## src/rtl/immgen_pkg.sv

```systemverilog
// Shared opcode constants, immediate format enum and sign-extension helpers
// for the RV32I (+FLW/FSW) immediate generator.
package immgen_pkg;

    localparam int XLEN = 32;

    localparam logic [6:0] OPC_LOAD   = 7'b0000011;
    localparam logic [6:0] OPC_FLW    = 7'b0000111;
    localparam logic [6:0] OPC_OP_IMM = 7'b0010011;
    localparam logic [6:0] OPC_AUIPC  = 7'b0010111;
    localparam logic [6:0] OPC_STORE  = 7'b0100011;
    localparam logic [6:0] OPC_FSW    = 7'b0100111;
    localparam logic [6:0] OPC_OP     = 7'b0110011;
    localparam logic [6:0] OPC_LUI    = 7'b0110111;
    localparam logic [6:0] OPC_OP_FP  = 7'b1010011;
    localparam logic [6:0] OPC_BRANCH = 7'b1100011;
    localparam logic [6:0] OPC_JALR   = 7'b1100111;
    localparam logic [6:0] OPC_JAL    = 7'b1101111;
    localparam logic [6:0] OPC_SYSTEM = 7'b1110011;

    typedef enum logic [2:0] {
        NONE = 3'd0,
        I    = 3'd1,
        S    = 3'd2,
        B    = 3'd3,
        U    = 3'd4,
        J    = 3'd5
    } imm_fmt_t;

    function automatic logic [XLEN-1:0] sext12(input logic [11:0] v);
        return {{(XLEN-12){v[11]}}, v};
    endfunction

    // Branch/jump offsets are even; bit 0 is implied and not encoded.
    function automatic logic [XLEN-1:0] sext13(input logic [12:0] v);
        return {{(XLEN-13){v[12]}}, v};
    endfunction

    function automatic logic [XLEN-1:0] sext21(input logic [20:0] v);
        return {{(XLEN-21){v[20]}}, v};
    endfunction

endpackage

```

## src/rtl/immgen_fmt_dec.sv

```systemverilog
// Opcode to immediate-format decoder. funct3/funct7 are deliberately ignored;
// anything without an immediate (OP, OP-FP, SYSTEM, undefined) maps to NONE.
module immgen_fmt_dec
    import immgen_pkg::*;
(
    input  logic [6:0] opcode,
    output imm_fmt_t   fmt
);

    always_comb begin
        fmt = NONE;
        case (opcode)
            OPC_LOAD,
            OPC_FLW,
            OPC_OP_IMM,
            OPC_JALR:   fmt = I;
            OPC_STORE,
            OPC_FSW:    fmt = S;
            OPC_BRANCH: fmt = B;
            OPC_LUI,
            OPC_AUIPC:  fmt = U;
            OPC_JAL:    fmt = J;
            default:    fmt = NONE;
        endcase
    end

endmodule

```

## src/rtl/immgen.sv

```systemverilog
// Immediate generator for decode: format mux over the instruction fields.
// Define IMMGEN_REG_OUT_EN to register imm/fmt (1-cycle latency, async clear).
module immgen
    import immgen_pkg::*;
(
    input  logic        clk,
    input  logic        rstn,
    input  logic [31:0] instr,
    output logic [31:0] imm,
    output logic [2:0]  fmt
);

    imm_fmt_t           fmt_c;
    logic [XLEN-1:0]    imm_c;

    immgen_fmt_dec u_fmt_dec (
        .opcode (instr[6:0]),
        .fmt    (fmt_c)
    );

    // Shift-immediates take the raw 12-bit field, so SRAI keeps its 0x400 flag.
    always_comb begin
        imm_c = '0;
        case (fmt_c)
            I:       imm_c = sext12(instr[31:20]);
            S:       imm_c = sext12({instr[31:25], instr[11:7]});
            B:       imm_c = sext13({instr[31], instr[7], instr[30:25], instr[11:8], 1'b0});
            U:       imm_c = {instr[31:12], 12'b0};
            J:       imm_c = sext21({instr[31], instr[19:12], instr[20], instr[30:21], 1'b0});
            default: imm_c = '0;
        endcase
    end

`ifdef IMMGEN_REG_OUT_EN
    imm_fmt_t           fmt_q;
    logic [XLEN-1:0]    imm_q;

    always_ff @(posedge clk or negedge rstn) begin
        if (!rstn) begin
            imm_q <= '0;
            fmt_q <= NONE;
        end else begin
            imm_q <= imm_c;
            fmt_q <= fmt_c;
        end
    end

    assign imm = imm_q;
    assign fmt = fmt_q;
`else
    // Clock and reset only feed the optional output register.
    logic unused_clk_rst;
    assign unused_clk_rst = clk ^ rstn;

    assign imm = imm_c;
    assign fmt = fmt_c;
`endif

endmodule

```

## config.mk

```make
export PLATFORM = ihp-sg13g2
export DESIGN_NAME = immgen
export DESIGN_NICKNAME = d
export VERILOG_FILES = /design/src/rtl/immgen_pkg.sv /design/src/rtl/immgen_fmt_dec.sv /design/src/rtl/immgen.sv
export SDC_FILE = /design/constraint.sdc
export NUM_CORES = 1
export LEC_CHECK = 0
export BUFFER_PORTS_ARGS = -buffer_cell sg13g2_buf_2
export CAP_MARGIN = 20
export CORE_AREA = 20 20 83 86
export DETAILED_ROUTE_END_ITERATION = 16
export DIE_AREA = 0 0 103 106
export PLACE_DENSITY = 0.51
export SLEW_MARGIN = 20
export SYNTH_ARGS = -nofsm -noshare
export SYNTH_HDL_FRONTEND = slang
export SYNTH_HIERARCHICAL = 1
export SYNTH_SLANG_ARGS = --single-unit
```

## constraint.sdc

```tcl
create_clock -name vclk -period 1.5
set_clock_uncertainty 0.05 [all_clocks]
set_input_delay 0.3 -clock vclk [all_inputs]
set_output_delay 0.3 -clock vclk [all_outputs]
set_load 0.01 [all_outputs]
```

# Word level (Yosys, flattened, before mapping)
# Index checks and enable logic that the tools add are counted.
# word_totals
reg_bits,0
latchBits,0
mem_bits_rw,0
rom_bits,0
in_bits,34
out_inout_bits,35
elab_cells,20
memories,0
# classes
add_sub_neg,0
multipliers,0
div_mod_pow,0
n_lt_le_gt_ge,0
eq_ne,15
n_shift,0
n_mux,2
bitwise,0
reduce_logical,3
# ops
operator,count
case mux 32 bit (5 select lines),1
== test 7 x 6 -> 1 bit (second input constant),3
== test 7 bit (second input constant),3
case mux 3 bit (5 select lines),1
== test 7 x 5 -> 1 bit (second input constant),2
== test 7 x 2 -> 1 bit (second input constant),1
== test 7 x 3 -> 1 bit (second input constant),1
== test 3 x 2 -> 1 bit (second input constant),2
== test 3 bit (second input constant),2
OR reduction 2 bit,2
OR reduction 4 bit,1
== test 3 x 1 -> 1 bit (second input constant),1

# Depth between registers and ports, before layout
# Gate-level depths: netlist (run 1).
# logic_depth
word_depth,5
ltp_mapped,8
ltp_nobuf,6

# Modules after synthesis
# Netlist (run 1), hierarchy kept.
# by_module_without_submodules
mod,n_inst,cells_per_inst,area_per_inst_um2,seq_area_each_um2
immgen,1,71,712.9,0.0
immgen_fmt_dec,1,15,136.0,0.0

# Worst setup path after synthesis (run 1)
# No wires, ideal clock.
# synth_timing
path_kind,in2out
start,input instr[5]
end,output imm[20]
arrival_time_ns,1.249
required_ns,1.150
setup_slack_ns,-0.099
cell_stages,8
n_path_buf,2
cell_sequence,nor2b_2 -> a22oi_1 -> nor3_1 -> buf_8 -> nor2b_1 -> buf_2 -> nand2_1 -> o21ai_1
# synth_between
elab_chain_len,5
elab_cells_between_ends,20
classes_between,eq/ne (15); mux (2); reduce/logical (3)
# synth_rtl
element,line_no,text
from (decl),immgen.sv:8,"input logic [31:0] instr,"
== test 7 x 2 -> 1 bit (tied with other cells),immgen_fmt_dec.sv:12,case (opcode)
OR reduction 4 bit or OR reduction 2 bit (tied branches),immgen_fmt_dec.sv:12,
case mux 3 bit (5 select lines) *,immgen_fmt_dec.sv:12,
via fmt[2],immgen.sv:10,output logic [2:0] fmt
== test 3 bit (tied with other cells),immgen.sv:24,case (fmt_c)
case mux 32 bit (5 select lines) *,immgen.sv:24,
to (decl),immgen.sv:9,"output logic [31:0] imm,"
# The timed path passes the listed nets; every way through them passes the cells marked *.

# Final worst setup path (run 1)
# layout_timing
start,input instr[5]
end,output imm[30]
# layout_between
elab_chain_len,5
elab_cells_between_ends,20
classes_between,eq/ne (15); mux (2); reduce/logical (3)
# layout_rtl
element,line_no
== test 7 x 2 -> 1 bit (tied with other cells),immgen_fmt_dec.sv:12
OR reduction 4 bit or OR reduction 2 bit (tied branches),immgen_fmt_dec.sv:12
case mux 3 bit (5 select lines) *,immgen_fmt_dec.sv:12
== test 3 bit (tied with other cells),immgen.sv:24
case mux 32 bit (5 select lines) *,immgen.sv:24
# Mark *: on every way between the ends. The rest lies on a longest branch, timed or not.

==> results_dict.tcl, run 1 <==
set metrics [dict create \
    place_hpwl_mm 3.45 \
    avgRoutedWirePerCell_um 22.6 \
    wl_mm 3.91 \
    synth_top_area_share 0.139 \
    grt_usage 0.0478 \
    cp-start-kind "primary input" \
    syn-num-nets 120 \
    p_int_w 0.0000634 \
    num_antenna_cells 0 \
    sequentialPower_w 0 \
    maxCapViolCount 0 \
    power.density_nw_per_um2 63.5 \
    die_y_um 106 \
    power.net_switching_w 0.0000472 \
    end_kind "output pin" \
    final-seq-area_um2 0 \
    nFillCells 262 \
    post-route-min-period_ns 1.60 \
    drt-metal2-wl_mm 2.30 \
    period_share 1.07 \
    rows 16 \
    synth-seq-area-share 0 \
    yosysWarnings 2 \
    ir_worst_vdd_uv 395 \
    nClkBuffers 0 \
    synth_area_um2 849 \
    area_delta_synth_final_pct 106 \
    rsz0062_at_grt "yes" \
    overflow 0 \
    synthDistinctLibCells 22 \
    hold_class "primary input to output pin" \
    drcViolationCount 0 \
    path_common_cell "nor2b_2" \
    swShare 0.426 \
    setup_viol 21 \
    finalSetupTns_ns -1.62 \
    n_tap_cell 0 \
    syn_inst 86 \
    crit_arrival_ns 1.25 \
    num_vias 827 \
    synth_top_area_cell "o21ai_1" \
    syn_area_per_cell_um2 9.87 \
    drive_gt1_frac 0.555 \
    die_w_um 103 \
    nets 209 \
    grt_max_degree 9 \
    max_stage_delay_ns 0.19 \
    core-area_um2 3770 \
    power_leader "combinational cells" \
    combPwrFrac 0.999 \
    metal3_length_mm 1.61 \
    antenna_found_initial 0 \
    critical_path.cell_chain "buf_16 > nor2b_2 > a22oi_1 > nor3_2 > nor2b_2 > buf_8 > nand2_1 > o21ai_1 > buf_2" \
    critPathRequiredTime_ns 1.15 \
    whs_endpoint "imm[5]" \
    power.leakage_nw 139 \
    pwr-share-seq 0 \
    max_freq_ghz 0.625 \
    drt_iter0_markers 34 \
    fin_util 0.463 \
    synthTopCellsByArea "o21ai_1, a21o_1, nand2_1, and2_1, a22oi_1" \
    relSlewSlack 0.912 \
    hold_start "instr[25]" \
    avgViaCountPerCell 4.78 \
    drv_fanout 0 \
    violations "setup timing" \
    numPortBuffers 67 \
    finalMaxSlewViolations 0 \
    grt_pass1_wl_mm 5.93 \
    multi_input_area_um2 777 \
    fin_ws_ns -0.0989 \
    critPathMaxFanout 7 \
    pin_count 69 \
    place_congestion 0.567 \
    status "complete, but fails checks" \
    worstSetupPathType "primary input to output pin" \
    wl_metal4_um 7 \
    pg_comb_w 0.000111 \
    slowest_stage "nor2b_2" \
    start_util 0.225 \
    cts-hold-fix-buffers 0 \
    firstDrtPassIters 4 \
    grt_pass1_vias 886 \
    seq_cells 0 \
    ant_nets 0 \
    tightest_slew_ns 0.222 \
    hold_viol_final 0 \
    design.die.area_um2 10900 \
    whs_path_depth 3 \
]
cells by family (layout without fill, tap and decap cells):
kind of cell    Yosys count  after routing  share of synthesized area
simple gates             44             44                      0.474
mux                       1              1                     0.0235
buf+inv                  12             99                      0.147
compound gates           29             29                      0.355
routing by layer:
metal   part of all wire  GRT usage
Metal2              0.59      0.133
Metal4            0.0018          0
Metal5                 0          0
Metal3              0.41     0.0678
metrics by stage:
step / std cells / worst slack (ns) / hold slack, ns / power (W) / instance area [µm²]
floorplan: 86 / 0.00364 / 0.621 / 0.0000371 / 862
global placement: 170 / -0.0888 / 0.753 / 0.0000954 / 1570
detailed placement: 170 / -0.122 / 0.754 / 0.0000973 / 1570
CTS: 174 / -0.105 / 0.760 / 0.000111 / 1740
global route: 173 / -0.192 / 0.766 / 0.000121 / 1750
finish: 173 / -0.0989 / 0.760 / 0.000111 / 1750
power groups by stage:
| stage | Sequential, W | Combinational [W] | Clock, W |
|---|---|---|---|
| after global placement | 0 | 0.0000954 | 0 |
| after CTS | 0 | 0.000111 | 0 |
| after detailed placement | 0 | 0.0000973 | 0 |
| after global routing | 0 | 0.000121 | 0 |
| after floorplan | 0 | 0.0000371 | 0 |
synth_stat cells (all sizes together):
cell type and n:
nand2b 1, nor2b 5, and4 1, a22oi 5
nand3b 2, and2 8, buf 6, o21ai 13
nor3 4, nor2 5, nand2 13, mux2 1
nand3 4, inv 6, a21o 8, or2 1
a21oi 3
worst max-delay path: cells and delay by family:
kind | cells | cell delay, ns
simple gates | 4 | 0.49
compound gates | 2 | 0.18
buf+inv | 3 | 0.27
how the worst max path moves through the flow:
| stage | from | to | slack [ns] | cells past startpoint |
|---|---|---|---|---|
| 5_1_grt | instr[5] | imm[26] | -0.19 | 9 |
| 6_report | instr[5] | imm[30] | -0.1 | 9 |
| 3_3_place_gp | instr[5] | imm[20] | -0.09 | 9 |
| 2_1_floorplan | instr[5] | imm[20] | 0.004 | 8 |
| 4_1_cts | instr[5] | imm[15] | -0.10 | 9 |
| 3_5_place_dp | instr[6] | imm[20] | -0.12 | 9 |
cells in the final DEF, fill, tap and decap left out, drive strengths merged, types with 5 or more instances in the layout:
cell type / instances
inv: 6
nand2: 13
a22oi: 5
o21ai: 13
and2: 8
nor2b: 5
nor2: 5
buf: 93
a21o: 8
area by class of cell:
class | count | area share
repair buffers | 93 | 0.536
multi-input cells | 74 | 0.445
inverters | 6 | 0.0187
timing repair:
item,CTS,global route
hold endpoints to repair,0,0
setup buffers,4,3
endpoints found under the setup margin,31,32
pin swaps,19,5
resized for setup,21,4
(Power assumes the default switching activity.)
==> run 2: changes to the inputs <==
--- a/config.mk
+++ b/config.mk
@@ -10,7 +10,7 @@
 export CORE_AREA = 20 20 83 86
 export DETAILED_ROUTE_END_ITERATION = 16
 export DIE_AREA = 0 0 103 106
-export PLACE_DENSITY = 0.51
+export PLACE_DENSITY = 0.53
 export SLEW_MARGIN = 20
 export SYNTH_ARGS = -nofsm -noshare
 export SYNTH_HDL_FRONTEND = slang
==> constraint.sdc (replaced) <==
create_clock -name vclk -period 1.38
set_clock_uncertainty 0.05 [all_clocks]
set_input_delay 0.276 -clock vclk [all_inputs]
set_output_delay 0.276 -clock vclk [all_outputs]
set_load 0.01 [all_outputs]
==> run 2 against run 1 <==
Net effect:
- the flow still finishes with violations (setup timing)
- final cell count increased by 0.58%
- largest cell class unchanged
- critical endpoint is now imm[24]
- sequential share of layout area unchanged
- largest power group unchanged
- worst setup slack got worse by 0.058 ns
- via count increased by 4.1%
- first-iteration DRC count increased by 18%
==> results_dict.tcl, run 2 (same netlist as run 1, synthesis figures left out) <==
set metrics [dict create \
    status "complete, but fails checks" \
    violations "setup timing" \
    pg_comb_w 0.000123 \
    nClkBuffers 0 \
    start_util 0.225 \
    setup_viol 32 \
    grt_pass1_vias 891 \
    final-seq-area_um2 0 \
    pwr-share-seq 0 \
    grt_max_degree 9 \
    power_leader "combinational cells" \
    max_freq_ghz 0.651 \
    wl_mm 4.13 \
    ant_nets 0 \
    avgViaCountPerCell 4.95 \
    antenna_found_initial 0 \
    placed_cells 172 \
    n_tap_cell 0 \
    p_int_w 0.0000701 \
    worstSetupPathType "primary input to output pin" \
    placed_area_um2 1600 \
    tightest_slew_ns 0.152 \
    drt-metal2-wl_mm 2.28 \
    drv_fanout 0 \
    sequentialPower_w 0 \
    crit_arrival_ns 1.21 \
    layout_commonest_cell "buf_2" \
    num_vias 861 \
    critPathMaxFanout 4 \
    ir_worst_vdd_uv 410 \
    critPathRequiredTime_ns 1.05 \
    period_share 1.11 \
    fin_ws_ns -0.156 \
    layout.cells.non_filler 174 \
    nFillCells 259 \
    hold_viol_final 0 \
    drt_iter0_markers 40 \
    maxCapViolCount 0 \
    area_delta_synth_final_pct 107 \
    end_kind "output pin" \
    combPwrFrac 0.999 \
    core-area_um2 3770 \
    final_cell_mix "buf_2, buf_1, o21ai_1" \
    grt_usage 0.0476 \
    design_area_um2 1760 \
    cp-start-kind "primary input" \
    die_y_um 106 \
    num_antenna_cells 0 \
    swShare 0.430 \
    post-route-min-period_ns 1.54 \
    rows 16 \
    grt_pass1_wl_mm 5.90 \
    rsz0062_at_grt "yes" \
    power.leakage_nw 138 \
    metal3_length_mm 1.84 \
    overflow 0 \
    firstDrtPassIters 4 \
    design.die.area_um2 10900 \
    wl_metal4_um 12 \
    finalMaxSlewViolations 0 \
    holdWs_ns 0.715 \
    drive_gt1_frac 0.586 \
    drcViolationCount 0 \
    fin_util 0.467 \
    hold_class "primary input to output pin" \
    pin_count 69 \
    die_w_um 103 \
    numPortBuffers 67 \
    nets 210 \
    avgRoutedWirePerCell_um 23.8 \
    power.net_switching_w 0.0000530 \
    relSlewSlack 0.939 \
    power.density_nw_per_um2 69.9 \
    seq_cells 0 \
    place_hpwl_mm 3.56 \
    place_congestion 0.590 \
]
## run 2: through the flow
step           setup WS [ns]  power [W]  setup TNS [ns]
2_1_floorplan        -0.0583  0.0000411          -0.583
3_3_place_gp          -0.162   0.000106           -4.17
3_5_place_dp          -0.176   0.000108           -4.60
4_1_cts               -0.134   0.000118           -3.22
5_1_grt               -0.247   0.000133           -6.05
6_report              -0.156   0.000123           -3.38
## run 2: power by group through the flow
stage	sequential, W	combinational [W]	clock, W
floorplan	0	0.0000411	0
global placement	0	0.000106	0
detailed placement	0	0.000108	0
CTS	0	0.000118	0
global route	0	0.000133	0
## run 2: final cells by class
| cell class | count | area (µm²) | area share |
|---|---|---|---|
| Multi-Input combinational cell | 74 | 787 | 0.447 |
| Inverter | 6 | 32.7 | 0.0185 |
| Timing Repair Buffer | 94 | 942 | 0.535 |
## run 2: worst paths after layout
path | from | to | slack [ns] | depth (start not counted)
worst min-delay path | instr[30] | imm[10] | 0.72 | 3
worst max-delay path | instr[5] | imm[24] | -0.16 | 9
## run 2: repair_timing
action / 4_1_cts / 5_1_grt
hold buffers: 0 / 0
setup buffers: 3 / 0
endpoints found under the setup margin: 32 / 32
pin swaps: 12 / 7
resized for setup: 13 / 9
## run 2: layer usage
| metal | vias up | share of wire | GRT usage |
|---|---|---|---|
| Metal5 | - | 0 | 0 |
| Metal4 | 0 | 0.0029 | 0 |
| Metal3 | 4 | 0.44 | 0.0754 |
| Metal2 | 388 | 0.55 | 0.122 |
| Metal1 | 469 | - | - |
## run 2: critical path: stages
cell and delay [ns]:
buf_16 0.05, nor2b_2 0.12, a22oi_1 0.08, nor3_2 0.14
nor2b_2 0.18, buf_2 0.11, nand2_1 0.06, o21ai_1 0.08
buf_2 0.11
==> run 3: changes to the inputs <==
--- a/config.mk
+++ b/config.mk
@@ -6,12 +6,11 @@
 export NUM_CORES = 1
 export LEC_CHECK = 0
 export BUFFER_PORTS_ARGS = -buffer_cell sg13g2_buf_2
-export CAP_MARGIN = 20
 export CORE_AREA = 20 20 83 86
 export DETAILED_ROUTE_END_ITERATION = 16
 export DIE_AREA = 0 0 103 106
-export PLACE_DENSITY = 0.53
-export SLEW_MARGIN = 20
+export PLACE_DENSITY = 0.51
+export SLEW_MARGIN = 10
 export SYNTH_ARGS = -nofsm -noshare
 export SYNTH_HDL_FRONTEND = slang
 export SYNTH_HIERARCHICAL = 1
==> constraint.sdc (replaced) <==
create_clock -name vclk -period 1.59
set_clock_uncertainty 0.05 [all_clocks]
set_input_delay 0.318 -clock vclk [all_inputs]
set_output_delay 0.318 -clock vclk [all_outputs]
set_load 0.01 [all_outputs]
==> run 3 against run 2 <==
Net effect:
- power fell by 15%
- final cell count is 1.7% lower
- sequential cell count unchanged
- sequential share of layout area did not move
- largest power group unchanged
- cell area up 0.51%
- count of clock-buffer cells in the layout unchanged
- worst setup slack better by 0.12 ns
- first-iteration DRC count down 30%
- combinational power is 15% lower
- via count fell by 4.5%
- core utilization rose by 0.24 points
- the flow still finishes with violations (setup timing)
==> results_dict.tcl, run 3 (same netlist as run 1, synthesis figures left out) <==
set metrics [dict create \
    path_common_cell "nor2b_2" \
    drive_gt1_frac 0.608 \
    pwr-share-seq 0 \
    drv_fanout 0 \
    nClkBuffers 0 \
    critical_path.cell_chain "buf_16 > nor2b_2 > a22oi_1 > nor3_2 > nor2b_2 > buf_8 > nand2_2 > o21ai_1 > buf_2" \
    cp-start-kind "primary input" \
    firstDrtPassIters 4 \
    tightest_slew_ns 0.168 \
    n_tap_cell 0 \
    drcViolationCount 0 \
    grt_max_degree 9 \
    num_antenna_cells 0 \
    num_vias 822 \
    power.leakage_nw 138 \
    die_w_um 103 \
    crit_family "simple AND/OR/NAND/NOR gates" \
    seq_cells 0 \
    die_y_um 106 \
    sequentialPower_w 0 \
    setup_viol 19 \
    post-route-min-period_ns 1.63 \
    avgViaCountPerCell 4.81 \
    slowest_stage "nor2b_2" \
    grt_pass1_wl_mm 5.57 \
    grt_pass1_vias 825 \
    max_freq_ghz 0.613 \
    critPathRequiredTime_ns 1.22 \
    place_congestion 0.579 \
    max_stage_delay_ns 0.19 \
    whs_path_depth 3 \
    ant_nets 0 \
    final-seq-area_um2 0 \
    path_buf_inv 3 \
    power.density_nw_per_um2 59.0 \
    power.net_switching_w 0.0000447 \
    antenna_found_initial 0 \
    critPathMaxFanout 7 \
    cts-hold-fix-buffers 0 \
    power.total_w 0.000104 \
    overflow 0 \
    nets 207 \
    final_cell_mix "buf_2, o21ai_1, nand2_2, buf_1" \
    whs_endpoint "imm[5]" \
    drt_iter0_markers 28 \
    hold_class "primary input to output pin" \
    design.die.area_um2 10900 \
    finalMaxSlewViolations 0 \
    placed_area_um2 1530 \
    fin_ws_ns -0.0410 \
    finalSetupTns_ns -0.476 \
    avgRoutedWirePerCell_um 23.0 \
    violations "setup timing" \
    numPortBuffers 67 \
    layout_commonest_cell "buf_2" \
    design_area_um2 1770 \
    hold_viol_final 0 \
    relSlewSlack 0.933 \
    pg_comb_w 0.000104 \
    area_delta_synth_final_pct 109 \
    maxCapViolCount 0 \
    nFillCells 253 \
    rsz0062_at_grt "yes" \
    holdWs_ns 0.791 \
    p_int_w 0.0000595 \
    grt_usage 0.0451 \
    wl_mm 3.94 \
    status "complete, but fails checks" \
    rows 16 \
    start_util 0.225 \
    core-area_um2 3770 \
    power_leader "combinational cells" \
    worstSetupPathType "primary input to output pin" \
    swShare 0.428 \
    end_kind "output pin" \
    ir_worst_vdd_uv 363 \
    pin_count 69 \
    crit_arrival_ns 1.26 \
    hold_start "instr[25]" \
    place_hpwl_mm 3.47 \
    combPwrFrac 0.999 \
    period_share 1.03 \
]
[run 3: cell types whose count changed in the layout (fill, tap and decap cells not counted)]
cell / change
buf_8: +4
buf_2: -2
buf_1: -5
buf_4: +1
buf_16: -1
[run 3: cell type report]
cell class | count | area [µm²] | share of cell area
timing repair buffer | 91 | 951 | 0.537
multi-input combinational | 74 | 787 | 0.445
inverter | 6 | 32.7 | 0.0184
[run 3: layer usage]
layer   up-vias  routed length, µm  track usage
Metal5        -                  0            0
Metal4        0                 51            0
Metal3       10               1690       0.0698
Metal2      346               2200        0.118
Metal1      466                  -            -
[run 3: how the worst max path moves through the flow]
stage	start	end	cells past startpoint
after detailed placement	instr[5]	imm[13]	8
final	instr[5]	imm[29]	9
after global routing	instr[5]	imm[24]	9
after CTS	instr[5]	imm[29]	9
after floorplan	instr[5]	imm[20]	8
after global placement	instr[5]	imm[19]	8
[run 3: what timing repair did]
action	CTS	global route
pin swaps	20	18
gates resized for setup	17	12
endpoints found under the setup margin	24	32
setup buffers	4	3
endpoints found under the hold margin	0	0
cloned	0	0
[run 3: power by group through the flow]
stage	registers (W)	clock network, W	logic [W]
5_1_grt	0	0	0.000113
4_1_cts	0	0	0.0000989
3_5_place_dp	0	0	0.0000896
3_3_place_gp	0	0	0.0000879
2_1_floorplan	0	0	0.0000346
[run 3: worst min-delay path: stages]
cell	delay, ns
buf_2	0.06
and2_1	0.06
buf_2	0.08
[run 3: stage by stage]
step	instances	utilization	setup WS, ns
2_1_floorplan	86	-	0.0293
3_3_place_gp	165	0.406	-0.0613
3_5_place_dp	165	0.406	-0.0740
4_1_cts	168	0.444	-0.0465
5_1_grt	171	0.469	-0.108
6_report	171	0.469	-0.0410
